==> src/rtl/regfile_debug_dumper_if.sv <==
// regfile_debug_dumper_if
//   Bundles the dumper's control handshake, the register-file debug read
//   port and the serial line into one interface.
//   Signals:
//     start    - one-cycle dump request            (to dumper)
//     busy     - dump in progress                  (from dumper)
//     done     - one-cycle end-of-dump pulse       (from dumper)
//     dbg_addr - debug read address, 5 bits       (from dumper)
//     dbg_clk  - debug read clock pulse            (from dumper)
//     dbg_data - debug read data, 32 bits         (to dumper)
//     tx       - 8N1 serial output, idle high      (from dumper)
//   Modports: master = dumper side, slave = lab top / register file side.
interface regfile_debug_dumper_if;
  logic        start;
  logic        busy;
  logic        done;
  logic [4:0]  dbg_addr;
  logic        dbg_clk;
  logic [31:0] dbg_data;
  logic        tx;

  modport master (
    input  start, dbg_data,
    output busy, done, dbg_addr, dbg_clk, tx
  );

  modport slave (
    output start, dbg_data,
    input  busy, done, dbg_addr, dbg_clk, tx
  );
endinterface

==> src/rtl/regfile_debug_dumper.sv <==
// regfile_debug_dumper
//   Walks register addresses 0..NUM_REGS-1 over the register file's debug
//   port and sends every 32-bit word MSB-first as 8N1 serial bytes.
//   Parameters:
//     CLKS_PER_BIT - clock cycles per serial bit (>= 2)
//     NUM_REGS     - registers dumped from address 0 (1..32)
//   Ports:
//     clock - system clock, posedge
//     reset - asynchronous, active-high; aborts a dump with no done pulse
//     bus   - regfile_debug_dumper_if.master (start/busy/done, dbg_*, tx)
//   Build option:
//     DUMP_HEADER_EN - when defined, each register is preceded by a header
//                      byte {3'b000, addr}, giving 5 bytes per register.
module regfile_debug_dumper #(
  parameter int CLKS_PER_BIT = 16,
  parameter int NUM_REGS     = 32
) (
  input  logic                          clock,
  input  logic                          reset,
  regfile_debug_dumper_if.master        bus
);

  localparam int CW = (CLKS_PER_BIT > 1) ? $clog2(CLKS_PER_BIT) : 1;
`ifdef DUMP_HEADER_EN
  localparam int BIW = 3;
  localparam logic [BIW-1:0] LAST_BYTE = 3'd4;
`else
  localparam int BIW = 2;
  localparam logic [BIW-1:0] LAST_BYTE = 2'd3;
`endif
  localparam logic [4:0]    LAST_ADDR = 5'(NUM_REGS - 1);
  localparam logic [CW-1:0] LAST_CLK  = CW'(CLKS_PER_BIT - 1);

  typedef enum logic [2:0] {
    S_IDLE, S_REQ, S_WAIT, S_CAPT, S_SEND, S_NEXT
  } state_e;

  state_e          state_q;
  logic [4:0]      addr_q;
  logic            dbg_clk_q;
  logic [31:0]     word_q;
  logic [BIW-1:0]  byte_idx_q;
  logic [3:0]      bit_idx_q;   // 0 = start, 1..8 = data, 9 = stop
  logic [CW-1:0]   clk_cnt_q;
  logic            tx_q;
  logic            busy_q;
  logic            done_q;
  logic [7:0]      cur_byte;

  // Byte currently on the wire, selected by byte_idx.
  always_comb begin
    cur_byte = 8'h00;
`ifdef DUMP_HEADER_EN
    case (byte_idx_q)
      3'd0:    cur_byte = {3'b000, addr_q};
      3'd1:    cur_byte = word_q[31:24];
      3'd2:    cur_byte = word_q[23:16];
      3'd3:    cur_byte = word_q[15:8];
      3'd4:    cur_byte = word_q[7:0];
      default: cur_byte = 8'h00;
    endcase
`else
    case (byte_idx_q)
      2'd0:    cur_byte = word_q[31:24];
      2'd1:    cur_byte = word_q[23:16];
      2'd2:    cur_byte = word_q[15:8];
      default: cur_byte = word_q[7:0];
    endcase
`endif
  end

  // tx is updated on the same edge that moves the bit counter, so the
  // value for the bit being entered is chosen from the bit being left.
  always_ff @(posedge clock or posedge reset) begin
    if (reset) begin
      state_q    <= S_IDLE;
      addr_q     <= '0;
      dbg_clk_q  <= 1'b0;
      word_q     <= '0;
      byte_idx_q <= '0;
      bit_idx_q  <= '0;
      clk_cnt_q  <= '0;
      tx_q       <= 1'b1;
      busy_q     <= 1'b0;
      done_q     <= 1'b0;
    end else begin
      case (state_q)
        S_IDLE: begin
          if (bus.start) begin
            addr_q    <= '0;
            busy_q    <= 1'b1;
            dbg_clk_q <= 1'b1;
            state_q   <= S_REQ;
          end
        end
        S_REQ: begin
          dbg_clk_q <= 1'b0;
          state_q   <= S_WAIT;
        end
        S_WAIT: state_q <= S_CAPT;
        S_CAPT: begin
          word_q     <= bus.dbg_data;
          byte_idx_q <= '0;
          bit_idx_q  <= '0;
          clk_cnt_q  <= '0;
          tx_q       <= 1'b0;
          state_q    <= S_SEND;
        end
        S_SEND: begin
          if (clk_cnt_q != LAST_CLK) begin
            clk_cnt_q <= clk_cnt_q + 1'b1;
          end else begin
            clk_cnt_q <= '0;
            if (bit_idx_q != 4'd9) begin
              bit_idx_q <= bit_idx_q + 4'd1;
              tx_q      <= (bit_idx_q == 4'd8) ? 1'b1 : cur_byte[bit_idx_q[2:0]];
            end else if (byte_idx_q != LAST_BYTE) begin
              byte_idx_q <= byte_idx_q + 1'b1;
              bit_idx_q  <= '0;
              tx_q       <= 1'b0;
            end else begin
              tx_q    <= 1'b1;
              done_q  <= (addr_q == LAST_ADDR);
              state_q <= S_NEXT;
            end
          end
        end
        S_NEXT: begin
          done_q <= 1'b0;
          if (addr_q == LAST_ADDR) begin
            busy_q  <= 1'b0;
            state_q <= S_IDLE;
          end else begin
            addr_q    <= addr_q + 5'd1;
            dbg_clk_q <= 1'b1;
            state_q   <= S_REQ;
          end
        end
        default: state_q <= S_IDLE;
      endcase
    end
  end

  assign bus.busy     = busy_q;
  assign bus.done     = done_q;
  assign bus.dbg_addr = addr_q;
  assign bus.dbg_clk  = dbg_clk_q;
  assign bus.tx       = tx_q;

endmodule
==> src/flat_wrapper.sv <==
// flat-port wrapper written by rule: the top's interface ports become plain ports
module regfile_debug_dumper_flat 
#(
  parameter int CLKS_PER_BIT = 16,
  parameter int NUM_REGS     = 32
)
  (clock, reset, bus_start, bus_dbg_data, bus_busy, bus_done, bus_dbg_addr, bus_dbg_clk, bus_tx);
  regfile_debug_dumper_if bus_i ();
  input  logic clock;
  input  logic reset;
  input wire logic [$bits(bus_i.start)-1:0] bus_start;
  input wire logic [$bits(bus_i.dbg_data)-1:0] bus_dbg_data;
  output wire logic [$bits(bus_i.busy)-1:0] bus_busy;
  output wire logic [$bits(bus_i.done)-1:0] bus_done;
  output wire logic [$bits(bus_i.dbg_addr)-1:0] bus_dbg_addr;
  output wire logic [$bits(bus_i.dbg_clk)-1:0] bus_dbg_clk;
  output wire logic [$bits(bus_i.tx)-1:0] bus_tx;
  assign bus_i.start = bus_start;
  assign bus_i.dbg_data = bus_dbg_data;
  assign bus_busy = bus_i.busy;
  assign bus_done = bus_i.done;
  assign bus_dbg_addr = bus_i.dbg_addr;
  assign bus_dbg_clk = bus_i.dbg_clk;
  assign bus_tx = bus_i.tx;
  regfile_debug_dumper #(.CLKS_PER_BIT(CLKS_PER_BIT), .NUM_REGS(NUM_REGS)) u_core (.clock(clock), .reset(reset), .bus(bus_i));
endmodule
==> config.mk <==
export PLATFORM = ihp-sg13g2
export DESIGN_NAME = regfile_debug_dumper_flat
export DESIGN_NICKNAME = d
export VERILOG_FILES = /design/src/rtl/regfile_debug_dumper_if.sv /design/src/rtl/regfile_debug_dumper.sv /design/src/flat_wrapper.sv
export SDC_FILE = /design/constraint.sdc
export NUM_CORES = 1
export LEC_CHECK = 0
export BUFFER_PORTS_ARGS = -buffer_cell sg13g2_buf_2
export CORE_MARGIN = 25
export CORE_UTILIZATION = 57
export DETAILED_ROUTE_END_ITERATION = 6
export HOLD_SLACK_MARGIN = 0.05
export PLACE_DENSITY = 0.93
export SYNTH_ARGS = -nofsm -noshare
export SYNTH_HDL_FRONTEND = slang
export SYNTH_SLANG_ARGS = --single-unit
==> constraint.sdc <==
create_clock -name clock -period 2 [get_ports clock]
set_clock_uncertainty 0.2 [all_clocks]
set_input_delay 0.4 -clock clock [delete_from_list [all_inputs] [get_ports clock]]
set_output_delay 0.4 -clock clock [all_outputs]
set_load 0.01 [all_outputs]
# ---- Yosys cells after proc, flatten, opt, wreduce, memory -nomap -nowiden
# Index checks and enable logic that the tools add are counted.
dict set report totals {
  reg_bits 54
  inputBits 35
  output_inout_bits 9
  wordCells 85
}
dict set report classes {
  add_sub_neg 4
  n_lt_le_gt_ge 1
  eq_ne 20
  mux 36
  n_reduce_logical 14
}
# cell n
set ops {}
lappend ops {{8-bit one-hot mux with 3 select lines} 1}
lappend ops {{3-bit one-hot mux with 6 select lines} 1}
lappend ops {{4-bit 2-to-1 mux} 4}
lappend ops {{4-bit one-hot mux with 2 select lines} 2}
lappend ops {{1-bit 2-to-1 mux} 12}
lappend ops {{3-bit 2-to-1 mux} 4}
lappend ops {{2-bit != test, second input constant} 6}
lappend ops {{3-bit AND reduction} 4}
lappend ops {{4-bit AND reduction} 3}
lappend ops {{5-bit 2-to-1 mux} 2}
lappend ops {{5-bit one-hot mux with 2 select lines} 1}
lappend ops {{4-bit by 1-bit adder with 4-bit output, second input constant} 2}
lappend ops {{4-bit != test, second input constant} 2}
lappend ops {{3-bit by 2-bit equality test with 1-bit output, second input constant} 2}
lappend ops {{3-bit equality test, second input constant} 2}
lappend ops {{2-bit 2-to-1 mux} 3}
lappend ops {{1-bit one-hot mux with 2 select lines} 3}
lappend ops {{2-bit nonzero test} 3}
lappend ops {{5-bit by 1-bit adder with 5-bit output, second input constant} 1}
lappend ops {{5-bit equality test, second input constant} 1}
lappend ops {{4-bit equality test, second input constant} 1}
lappend ops {{3-bit by 4-bit < comparator with 1-bit output, second input constant} 1}
lappend ops {{2-bit by 1-bit != test with 1-bit output, second input constant} 2}
lappend ops {{2-bit one-hot mux with 2 select lines} 1}
lappend ops {{11 further kinds} 11}

# ---- Logic depth before layout (Yosys ltp)
# Gate-level depths: netlist of the first run.
dict set report depth {
  depth_word 8
  ltp_mapped 8
  ltp_nobuf 6
}

# ---- Worst setup path after synthesis of the first run
# OpenSTA, ideal clock, no wires.
dict set report synth_timing {
  path_type {flip-flop to flip-flop}
  start {register u_core.bit_idx_q[0]}
  end {register u_core.bit_idx_q[3]}
  setup_ps 122
  t_arrival_ps 914
  setup_slack_ps 764
  stages_incl_launch_ff 7
  path_buffers 0
  synth_period_minus_slack_ps 1236
  path_cell_list {dfrbpq_1 > nor2b_2 > nand4_1 > a21oi_2 > o21ai_1 > a22oi_1 > o21ai_1}
}
dict set report synth_between {
  elab_chain_cells 4
  elab_cells_between_ends 7
}
# element line_no
set synth_lines {}
lappend synth_lines {{start, declared} regfile_debug_dumper.sv:43} ;# logic [3:0] bit_idx_q;
lappend synth_lines {{start signal, assigned} regfile_debug_dumper.sv:115} ;# bit_idx_q <= bit_idx_q + 4'd1;
lappend synth_lines {{4-bit by 1-bit adder with 4-bit output or 4-bit != test (tied branches)} {regfile_debug_dumper.sv:115, regfile_debug_dumper.sv:114}}
lappend synth_lines {{4-bit 2-to-1 mux} regfile_debug_dumper.sv:114} ;# if (bit_idx_q != 4'd9) begin
lappend synth_lines {{4-bit 2-to-1 mux} regfile_debug_dumper.sv:110} ;# if (clk_cnt_q != LAST_CLK) begin
lappend synth_lines {{4-bit one-hot mux with 2 select lines} regfile_debug_dumper.sv:87} ;# case (state_q)
# Several ways; a longest one is shown, not always the timed one. The select of a mux whose other input is x is not followed.
# A chain may end at the register's enable or synchronous reset.

# ---- Final worst setup path of the first run
dict set report layout_timing {
  start {register u_core.byte_idx_q[0]}
  end {register u_core.tx_q, in the netlist u_core.bus.tx}
}
dict set report layout_between {
  elab_chain_cells 8
  elab_cells_between_ends 12
}
# element line_no
set layout_lines {}
lappend layout_lines {{start, declared} regfile_debug_dumper.sv:42} ;# logic [BIW-1:0] byte_idx_q;
lappend layout_lines {{start signal, assigned} regfile_debug_dumper.sv:118} ;# byte_idx_q <= byte_idx_q + 1'b1;
lappend layout_lines {{2-bit equality test (tied with other cells)} regfile_debug_dumper.sv:63} ;# case (byte_idx_q)
lappend layout_lines {{8-bit one-hot mux with 3 select lines} regfile_debug_dumper.sv:63}
lappend layout_lines {{1-bit binary-select mux with 3-bit select} regfile_debug_dumper.sv:116} ;# tx_q <= (bit_idx_q == 4'd8) ? 1'b1 : cur_byte[bit_idx_q[2:0]];
lappend layout_lines {{1-bit 2-to-1 mux (not written as such)} regfile_debug_dumper.sv:116}
lappend layout_lines {{1-bit 2-to-1 mux} regfile_debug_dumper.sv:116}
lappend layout_lines {{1-bit 2-to-1 mux (*)} regfile_debug_dumper.sv:114}
lappend layout_lines {{1-bit 2-to-1 mux (*)} regfile_debug_dumper.sv:110}
lappend layout_lines {{1-bit one-hot mux with 2 select lines (*)} regfile_debug_dumper.sv:87}
lappend layout_lines {{end signal, assigned} regfile_debug_dumper.sv:116}
lappend layout_lines {{end, declared} regfile_debug_dumper.sv:45} ;# logic tx_q;
# Mark *: on every way between the ends. The rest lies on a longest branch, timed or not. The select of a mux whose other input is x is not followed.

==> impl_summary.log, run 1 <==
INFO  metric overflow = 0
INFO  metric p_int = 2.61 mW
INFO  metric cts_hold_buffers = 0
INFO  metric min_delay_path_depth = 2
INFO  metric power.leakage = 219 nW
INFO  metric slew_headroom = 0.896
INFO  metric worst-endpoint-arrival = 1.40 ns
INFO  metric yosys_warnings = 1
INFO  metric startpoint_of_the_worst_register_to_register_path = u_core.byte_idx_q[0]
INFO  metric hold_end = u_core.bus.dbg_clk
INFO  metric place_inst = 293
INFO  metric cp-startpoint = u_core.byte_idx_q[0]
INFO  metric layout_worst_path_cycle_share = 0.745
INFO  metric die-area = 20400 µm²
INFO  metric timing.final.crit_period = 1.49 ns
INFO  metric synth.lib_cells_used.distinct = 32
INFO  metric critPathSlowestCell = sg13g2_dfrbpq_1
INFO  metric totalPowerFinal = 3.29 mW
INFO  metric routed_via_density = 6.37
INFO  metric timing.reg2reg.setup_slack = 0.51 ns
INFO  metric peakVddDrop = 7.80 mV
INFO  metric timing.setup.critical_path_class = register to register
INFO  metric max_stage_delay = 0.26 ns
INFO  metric taps = 0
INFO  metric synth_flop_cell = sg13g2_dfrbpq_1
INFO  metric synth_top_area_share = 0.540
INFO  metric nets = 339
INFO  metric worst_r2r_path_depth = 7
INFO  metric drt_iter0_drc = 136
INFO  metric drtPass1Iterations = 4
INFO  metric critical_path.startpoint_type = register
INFO  metric worst_setup_path_end_kind = register
INFO  metric number_of_routed_nets_with_antenna_violations = 0
INFO  metric num_vias = 1937
INFO  metric antenna_cells_inserted = 0
INFO  metric design.core.area = 8360 µm²
INFO  metric cell_type_contributing_the_most_total_cell_area_after_synthesis = sg13g2_dfrbpq_1
INFO  metric die_extent_in_x = 143 µm
INFO  metric grt_pass1_wl = 12900 µm
INFO  metric post_synth_inst_count = 237
INFO  metric critical_path_peak_fanout = 8
INFO  metric drt-wirelength-per-cell = 27.4 µm
INFO  metric share_clk_of_total_power = 0.117
INFO  metric clock_sink_count = 54
INFO  metric cts_buffers = 9
INFO  metric post_synth_main_area_contributors = sg13g2_dfrbpq_1 54%, sg13g2_mux2_1 14%, sg13g2_o21ai_1 5.0%
INFO  metric place_congestion = 0.512
INFO  metric routed_wl = 8340 µm
INFO  metric cts_tree = done
INFO  metric layout.filler_cells = 387
INFO  metric grt_antenna_before_repair = 0
INFO  metric pre_cts_slack = 0.558 ns
INFO  metric worstPathCellList = buf_1, inv_1, nand3_1, nand3_1, a221oi_1, nor4_1, a22oi_1
INFO  metric finalHoldViolCount = 0
INFO  metric hold_path_class = register to register
INFO  metric cts-root-buf = sg13g2_buf_4
INFO  metric multiInputGateArea = 2010 µm²
INFO  metric status = completed
INFO  metric setup_ws_post_layout = 0.509 ns
INFO  metric htree_levels = 3
INFO  metric die_h = 143 µm
INFO  metric unrepaired_setup_endpoints_after_global_routing = no
INFO  metric sequentialPowerShare = 0.659
INFO  metric reg2reg_to = u_core.bus.tx
INFO  metric cts-resized-gates = 0
INFO  metric synthMostInstantiatedCell = sg13g2_dfrbpq_1
INFO  metric final_core_util = 0.648
INFO  metric synth_common_cells = 54 x sg13g2_dfrbpq_1, 37 x sg13g2_mux2_1, 27 x sg13g2_o21ai_1, 21 x sg13g2_nand2_1, 11 x sg13g2_nand3_1
INFO  metric pins_over_their_fanout_limit = 0
INFO  metric post_cts.repair.setup_buffers = 0
INFO  metric vias_in_the_first_global_route = 2013
INFO  metric worst_hold_startpoint = u_core.bus.dbg_clk
INFO  metric grt_use_total = 0.0584
INFO  metric p_sw = 0.679 mW
INFO  metric post_route_cells_drive_above_1_share = 0.194
INFO  metric power_density = 607 nW/µm²
INFO  metric switching_share = 0.207
INFO  metric syn_nets = 272
INFO  metric fmaxAchievable = 0.671 GHz
INFO  metric post-route-drc-count = 0
INFO  metric cp.required = 1.91 ns
INFO  metric synth.yosys.seq_area_share = 0.540
INFO  metric worst_slew_pin_slew = 0.261 ns
INFO  metric netlist_area = 4900 µm²
INFO  metric detailed_place_hpwl = 6510 µm
INFO  metric clk_path_buf_depth = 2
INFO  metric flow.area_growth_from_synthesis = 10.4%
INFO  metric regArea = 2650 µm²
INFO  metric final_cell_count_no_fill = 304
INFO  metric max_cap_violations = 0
INFO  metric pwr-share-comb = 0.224
INFO  metric grt_max_degree = 9
INFO  metric clk-insertion-delay-late = 0.23 ns
INFO  metric numPortBuffers = 43
INFO  metric design.portCount = 44
INFO  metric yosys_register_bits = 54
INFO  metric fp-row-count = 24
INFO  metric timing.critical_path.buf_inv = 2
INFO  metric critical_path.most_common_cell = sg13g2_nand3_1
INFO  metric report.final.slew_viol_count = 0
INFO  metric report.final.setup_viol = 0
INFO  metric setup_tns = 0 ns
INFO  metric floorplan.initialDensity = 0.586
INFO  metric worst_setup_hold_path_clk_slew = 0.05 ns
INFO  metric synthesis.area_per_instance = 20.7 µm²
INFO  metric crit_family = buffers and inverters
[sequential cells by signal, indices dropped and copies added, names as in the netlist, 2 cells and up]
register and flops:
u_core.clk_cnt_q 4, u_core.byte_idx_q 2, u_core.bus.dbg_addr 5, u_core.bit_idx_q 4
u_core.word_q 32, u_core.state_q 3
[worst reg2reg max path, stage by stage, from the launching register on]
cell             delay (ns)
sg13g2_dfrbpq_1        0.26
sg13g2_buf_1           0.25
sg13g2_inv_1           0.19
sg13g2_nand3_1         0.07
sg13g2_nand3_1         0.09
sg13g2_a221oi_1        0.13
sg13g2_nor4_1          0.10
sg13g2_a22oi_1         0.09
[through the flow]
step / hold WS, ns / instance area, µm²
global route: 0.120 / 5410
CTS: 0.101 / 5410
floorplan: 0.0695 / 4900
finish: 0.0994 / 5410
detailed placement: 0.0871 / 5270
global placement: 0.0721 / 5270
[cell families after synthesis]
logic type | count (synthesis) | share of synthesized area
and+or+nand+nor | 77 | 0.142
DFF | 54 | 0.540
muxes | 42 | 0.176
AOI/OAI and AO/OA | 41 | 0.0829
buffers and inverters | 20 | 0.0503
xor gates and xnor gates | 3 | 0.00888
[power by group through the flow]
| stage | sequential, mW | combinational (mW) | clock (mW) |
|---|---|---|---|
| floorplan | 2.14 | 0.611 | 0 |
| global placement | 2.18 | 0.706 | 0 |
| detailed placement | 2.19 | 0.726 | 0 |
| CTS | 2.17 | 0.735 | 0.395 |
| global route | 2.20 | 0.801 | 0.437 |
| finish | 2.17 | 0.736 | 0.386 |
[final cells by class]
cell class,instances,share of cell area
Multi-Input combinational cell,163,0.371
Sequential cell,54,0.489
Clock buffer,9,0.0241
Clock inverter,2,0.00201
Inverter,8,0.00804
Timing Repair Buffer,68,0.106
[cell usage in the layout, fill, tap and decap left out, drive strengths merged, types with 4 or more instances in the layout]
cell and instances:
dfrbpq 54, nor2b 6, mux2 37, o21ai 27, nor3 5, nand2 21
nand4 6, a22oi 4, mux4 5, nand3 11, inv 10, a21oi 6
nand2b 9, buf 77, nor2 8
[layer usage]
layer	wire length (µm)	global-route usage
Metal5	0	0
Metal4	235	0.00139
Metal3	3890	0.0929
Metal2	4210	0.145
[worst max path at each step]
stage	end	slack (ns)	cells past startpoint
final	u_core.bus.tx	0.51	7
after global routing	u_core.byte_idx_q[0]	0.43	7
after CTS	u_core.bit_idx_q[3]	0.54	6
after detailed placement	u_core.bus.tx	0.56	7
after global placement	u_core.bus.tx	0.59	7
after floorplan	u_core.bit_idx_q[0]	0.25	1
No activity file was read; power rests on OpenSTA's default activity.
==> inputs of run 2 (changes only) <==
Clock period 2 ns to 1.4 ns, I/O delays scaled along.
==> impl_summary.log, run 2 (synthesis gave the netlist of run 1 again) <==
INFO  metric floorplan.initialDensity = 0.586 (unchanged)
INFO  metric layout_commonest_cell = sg13g2_dfrbpq_1
INFO  metric power.leakage = 195 nW (-11%)
INFO  metric grt_pass1_wl = 16300 µm (+26%)
INFO  metric design.core.area = 8360 µm² (unchanged)
INFO  metric max_stage_delay = 0.23 ns (-0.03 ns)
INFO  metric drt-wirelength-per-cell = 30.7 µm (+12%)
INFO  metric vias_in_the_first_global_route = 2190 (+8.8%)
INFO  metric taps = 0 (unchanged)
INFO  metric critPathSlowestCell = sg13g2_dfrbpq_1
INFO  metric routed_wl = 10700 µm (+28%)
INFO  metric worst_slew_pin_slew = 0.230 ns (-0.0312 ns)
INFO  metric layout_worst_path_cycle_share = 0.967 (+0.222)
INFO  metric worst_r2r_path_depth = 6 (-1)
INFO  metric htree_levels = 3 (unchanged)
INFO  metric pins_over_their_fanout_limit = 0 (unchanged)
INFO  metric post-route-drc-count = 0 (unchanged)
INFO  metric fp-row-count = 24 (unchanged)
INFO  metric post_route_cells_drive_above_1_share = 0.204 (+0.00994)
INFO  metric die_extent_in_x = 143 µm (unchanged)
INFO  metric drt_iter0_drc = 196 (+44%)
INFO  metric numPortBuffers = 43 (unchanged)
INFO  metric worst_hold_startpoint = u_core.bus.dbg_clk
INFO  metric critical_path_peak_fanout = 5 (-3)
INFO  metric cts-root-buf = sg13g2_buf_4
INFO  metric cts_buffers = 9 (unchanged)
INFO  metric status = completed
INFO  metric critical_path.most_common_cell = sg13g2_o21ai_1
INFO  metric number_of_routed_nets_with_antenna_violations = 0 (unchanged)
INFO  metric grt_max_degree = 9 (unchanged)
INFO  metric critical_path.startpoint_type = register
INFO  metric startpoint_of_the_worst_register_to_register_path = u_core.clk_cnt_q[1]
INFO  metric power_density = 808 nW/µm² (+33%)
INFO  metric timing.final.crit_period = 1.35 ns (-0.137 ns)
INFO  metric reg2reg_to = u_core.bit_idx_q[2]
INFO  metric cts_tree = done
INFO  metric report.final.setup_viol = 0 (unchanged)
INFO  metric clk_path_buf_depth = 2 (unchanged)
INFO  metric max_cap_violations = 0 (unchanged)
INFO  metric final_cell_mix = 53 x sg13g2_dfrbpq_1, 50 x sg13g2_buf_2, 37 x sg13g2_mux2_1, 32 x sg13g2_dlygate4sd3_1, 27 x sg13g2_o21ai_1
INFO  metric flow.area_growth_from_synthesis = 24.3%
INFO  metric routed_via_density = 6.42 (+0.80%)
INFO  metric peakVddDrop = 12.8 mV (+64%)
INFO  metric timing.reg2reg.setup_slack = 0.05 ns (-0.46 ns)
INFO  metric clock_sink_count = 54 (unchanged)
INFO  metric detailed_place_hpwl = 6990 µm (+7.5%)
INFO  metric worstPathCellList = nand4_1, nor3_2, a21oi_2, buf_1, o21ai_1, o21ai_1
INFO  metric nets = 383 (+13%)
INFO  metric die_h = 143 µm (unchanged)
INFO  metric grt_antenna_before_repair = 0 (unchanged)
INFO  metric place_congestion = 0.521 (+1.7%)
INFO  metric min_delay_path_depth = 2 (unchanged)
INFO  metric finish.instance_area = 6090 µm² (+13%)
INFO  metric die-area = 20400 µm² (unchanged)
INFO  metric cp.required = 1.32 ns (-0.59 ns)
INFO  metric timing.setup.critical_path_class = register to register
INFO  metric slew_headroom = 0.908 (+0.0124)
INFO  metric hold_end = u_core.bus.dbg_clk
INFO  metric design.portCount = 44 (unchanged)
INFO  metric worst_setup_path_end_kind = register
INFO  metric num_vias = 2235 (+15%)
INFO  metric hold_path_class = register to register
INFO  metric drtPass1Iterations = 4 (unchanged)
INFO  metric antenna_cells_inserted = 0 (unchanged)
INFO  metric worst_setup_hold_path_clk_slew = 0.05 ns (about the same)
INFO  metric largest_register_ffs = 32 (unchanged)
INFO  metric grt_use_total = 0.0747 (+0.0164)
INFO  metric finalHoldViolCount = 0 (unchanged)
INFO  metric overflow = 0 (unchanged)
INFO  metric final_core_util = 0.729 (+0.0814)
INFO  metric largest-register = u_core.word_q
INFO  metric worst-endpoint-arrival = 1.27 ns (-0.13 ns)
INFO  metric fmaxAchievable = 0.739 GHz (+10%)
INFO  metric report.final.slew_viol_count = 0 (unchanged)
INFO  metric clk-insertion-delay-late = 0.23 ns (about the same)
INFO  metric dpl-instance-area = 5390 µm² (+2.2%)
## run 2: timing repair
| item | 4_1_cts | 5_1_grt |
|---|---|---|
| hold buffers | 32 | 0 |
| pin swaps | 0 | 3 |
| endpoints found under the setup margin | 1 | 4 |
| setup buffers | 0 | 5 |
| endpoints found under the hold margin | 32 | 0 |
| resized for setup | 1 | 2 |
## run 2: how the worst max path moves through the flow
stage / start / end / slack (ns) / depth (start not counted)
2_1_floorplan: u_core.bit_idx_q[0] / u_core.bit_idx_q[3] / 0.16 / 6
3_3_place_gp: u_core.byte_idx_q[0] / u_core.bus.tx / 0.1 / 7
3_5_place_dp: u_core.byte_idx_q[0] / u_core.bit_idx_q[2] / -0.01 / 6
4_1_cts: u_core.byte_idx_q[1] / u_core.bus.tx / 0.04 / 7
5_1_grt: u_core.clk_cnt_q[1] / u_core.bit_idx_q[2] / -0.02 / 6
6_report: u_core.clk_cnt_q[1] / u_core.bit_idx_q[2] / 0.05 / 6
## run 2: per-layer routing
layer   wire (µm)  part of all wire  vias up  GRT usage
Metal5          0                 0        -          0
Metal4        615             0.058        0    0.00395
Metal3       4210              0.39      108      0.102
Metal1          -                 -     1117          -
Metal2       5860              0.55     1010      0.206
## run 2: per-stage QoR
stage	hold WS (ns)	power [mW]	cells	TNS, ns	setup slack [ns]
floorplan	0.0695	3.93	237	0	0.164
global placement	0.0751	4.17	300	0	0.0959
detailed placement	0.0893	4.24	300	-0.0117	-0.0117
CTS	0.104	4.83	343	0	0.0372
global route	0.118	5.14	348	-0.0199	-0.0199
finish	0.100	4.92	348	0	0.0460
## run 2: power breakdown
group | internal, mW | total (mW) | switching (mW)
logic | 0.706 | 1.20 | 0.499
registers | 2.87 | 3.15 | 0.283
clock network | 0.242 | 0.570 | 0.328
total | 3.81 | 4.92 | 1.11
## run 2: cell type report
cell class / count / area (µm²)
Clock inverter: 2 / 10.9
Clock buffer: 9 / 131
Fill cell: 332 / 2270
Timing Repair Buffer: 112 / 1250
Inverter: 8 / 45.4
Sequential cell: 54 / 2650
Multi-Input combinational cell: 163 / 2010
## run 2: worst max-delay path, delay by kind of cell, from the launching register on
kind            cells  cell delay (ns)
flops               1             0.23
compound gates      3             0.32
buf+inv             1             0.12
simple gates        2             0.36
==> inputs of run 3 (changes only) <==
Settings changed: PLACE_DENSITY 0.93 to 0.85.
==> impl_summary.log, run 3 (synthesis gave the netlist of run 1 again) <==
INFO  metric place_congestion = 0.502 (-3.6%)
INFO  metric report.final.setup_viol = 0 (unchanged)
INFO  metric detailed_place_hpwl = 6470 µm (-7.5%)
INFO  metric number_of_routed_nets_with_antenna_violations = 0 (unchanged)
INFO  metric fmaxAchievable = 0.765 GHz (+3.6%)
INFO  metric vias_in_the_first_global_route = 2175 (-0.68%)
INFO  metric post-route-drc-count = 0 (unchanged)
INFO  metric layout.filler_cells = 340 (+2.4%)
INFO  metric routed_wl = 9720 µm (-9.1%)
INFO  metric grt_pass1_wl = 15000 µm (-7.5%)
INFO  metric final_core_util = 0.725 (-0.00412)
INFO  metric finalHoldViolCount = 0 (unchanged)
INFO  metric cts_tree = done
INFO  metric design.core.area = 8360 µm² (unchanged)
INFO  metric nets = 382 (-0.26%)
INFO  metric largest-register = u_core.word_q
INFO  metric layout_worst_path_cycle_share = 0.933 (-0.0336)
INFO  metric multiInputGateArea = 2010 µm² (unchanged)
INFO  metric taps = 0 (unchanged)
INFO  metric design.portCount = 44 (unchanged)
INFO  metric layout_commonest_cell = sg13g2_dfrbpq_1
INFO  metric largest_register_ffs = 32 (unchanged)
INFO  metric drt_iter0_drc = 229 (+17%)
INFO  metric min_delay_path_depth = 1 (-1)
INFO  metric slew_headroom = 0.913 (+0.00465)
INFO  metric die-area = 20400 µm² (unchanged)
INFO  metric hold_path_class = register to register
INFO  metric drt-wirelength-per-cell = 28.0 µm (-8.9%)
INFO  metric antenna_cells_inserted = 0 (unchanged)
INFO  metric final_cell_mix = 52 x sg13g2_dfrbpq_1, 51 x sg13g2_buf_2, 37 x sg13g2_mux2_1, 32 x sg13g2_dlygate4sd3_1, 27 x sg13g2_o21ai_1
INFO  metric worst_setup_path_end_kind = register
INFO  metric unrepaired_setup_endpoints_after_global_routing = no
INFO  metric timing.final.crit_period = 1.31 ns (-0.0471 ns)
INFO  metric die_extent_in_x = 143 µm (unchanged)
INFO  metric power_density = 801 nW/µm² (-0.82%)
INFO  metric clock_sink_count = 54 (unchanged)
INFO  metric flow.area_growth_from_synthesis = 23.6%
INFO  metric timing.setup.critical_path_class = register to register
INFO  metric critical_path.startpoint_type = register
INFO  metric reg2reg_to = u_core.bit_idx_q[2]
INFO  metric worst-endpoint-arrival = 1.21 ns (-0.06 ns)
INFO  metric grt_max_degree = 9 (unchanged)
INFO  metric critical_path_peak_fanout = 7 (+2)
INFO  metric overflow = 0 (unchanged)
INFO  metric pins_over_their_fanout_limit = 0 (unchanged)
INFO  metric die_h = 143 µm (unchanged)
INFO  metric setup_tns = 0 ns (unchanged)
INFO  metric num_vias = 2170 (-2.9%)
INFO  metric drtPass1Iterations = 4 (unchanged)
INFO  metric grt_use_total = 0.0682 (-0.00651)
INFO  metric cts-root-buf = sg13g2_buf_4
INFO  metric timing.reg2reg.setup_slack = 0.09 ns (+0.05 ns)
INFO  metric cp.required = 1.30 ns (-0.02 ns)
INFO  metric htree_levels = 3 (unchanged)
INFO  metric worst_setup_hold_path_clk_slew = 0.05 ns (about the same)
INFO  metric startpoint_of_the_worst_register_to_register_path = u_core.byte_idx_q[0]
INFO  metric hold_end = u_core.clk_cnt_q[3]
INFO  metric clk_path_buf_depth = 2 (unchanged)
INFO  metric max_cap_violations = 0 (unchanged)
INFO  metric fp-row-count = 24 (unchanged)
INFO  metric clk-insertion-delay-late = 0.23 ns (about the same)
INFO  metric worst_slew_pin_slew = 0.218 ns (-0.0117 ns)
INFO  metric numPortBuffers = 43 (unchanged)
INFO  metric grt_antenna_before_repair = 0 (unchanged)
INFO  metric post_route_cells_drive_above_1_share = 0.207 (+0.00347)
INFO  metric regArea = 2650 µm² (about the same)
INFO  metric routed_via_density = 6.25 (-2.6%)
INFO  metric floorplan.initialDensity = 0.586 (unchanged)
INFO  metric power.leakage = 194 nW (-0.35%)
INFO  metric cts_buffers = 9 (unchanged)
INFO  metric report.final.slew_viol_count = 0 (unchanged)
INFO  metric worst_r2r_path_depth = 6 (unchanged)
INFO  metric status = completed
INFO  metric worst_hold_startpoint = u_core.clk_cnt_q[3]
INFO  metric peakVddDrop = 8.86 mV (-31%)
## run 3: cell count changes in the layout (fill, tap and decap cells not counted)
cell             change
sg13g2_inv_2         +1
sg13g2_buf_8         -2
sg13g2_dfrbpq_1      -1
sg13g2_inv_1         -1
sg13g2_buf_2         +1
sg13g2_dfrbpq_2      +1
## run 3: power by group
group          switching, mW  internal (mW)
registers              0.266           2.87
logic                  0.474          0.695
clock network          0.312          0.241
## run 3: final cells by class
cell class / count / area share
Sequential cell: 54 / 0.437
Clock buffer: 9 / 0.0216
Clock inverter: 2 / 0.00180
Inverter: 8 / 0.00778
Timing Repair Buffer: 111 / 0.200
Multi-Input combinational cell: 163 / 0.332
## run 3: what timing repair did
action	CTS	global route
hold endpoints to repair	32	0
resized for setup	0	4
setup endpoints to repair	0	7
setup buffers	0	5
hold buffers	32	0
## run 3: critical path, cell delays in order, from the launching register on
cell,delay (ns)
sg13g2_dfrbpq_2,0.26
sg13g2_buf_1,0.18
sg13g2_nand4_1,0.18
sg13g2_a21oi_2,0.11
sg13g2_buf_1,0.13
sg13g2_o21ai_1,0.09
sg13g2_o21ai_1,0.04
## run 3: metrics by stage
stage | hold WS [ns] | power [mW] | setup WS (ns) | std cells | cell area, µm²
global route | 0.0881 | 5.07 | 0.00577 | 347 | 6060
floorplan | 0.0695 | 3.93 | 0.164 | 237 | 4900
global placement | 0.0765 | 4.16 | 0.0856 | 299 | 5350
finish | 0.0947 | 4.85 | 0.0931 | 347 | 6060
detailed placement | 0.0841 | 4.20 | 0.0406 | 299 | 5350
CTS | 0.0864 | 4.80 | 0.0197 | 342 | 6010
## run 3: worst max path at each step
stage | depth (start not counted) | slack [ns] | end | start
floorplan | 6 | 0.16 | u_core.bit_idx_q[3] | u_core.bit_idx_q[0]
global placement | 7 | 0.09 | u_core.bus.tx | u_core.byte_idx_q[0]
detailed placement | 6 | 0.04 | u_core.bus.tx | u_core.byte_idx_q[1]
CTS | 7 | 0.02 | u_core.bus.tx | u_core.byte_idx_q[0]
global route | 7 | 0.006 | u_core.bus.tx | u_core.byte_idx_q[0]
finish | 6 | 0.09 | u_core.bit_idx_q[2] | u_core.byte_idx_q[0]
## run 3: routing by layer
metal / global-route usage / up-vias / wire (µm)
Metal2: 0.187 / 980 / 5570
Metal1: - / 1119 / -
Metal3: 0.0953 / 71 / 3770
Metal5: 0 / - / 0
Metal4: 0.00139 / 0 / 374
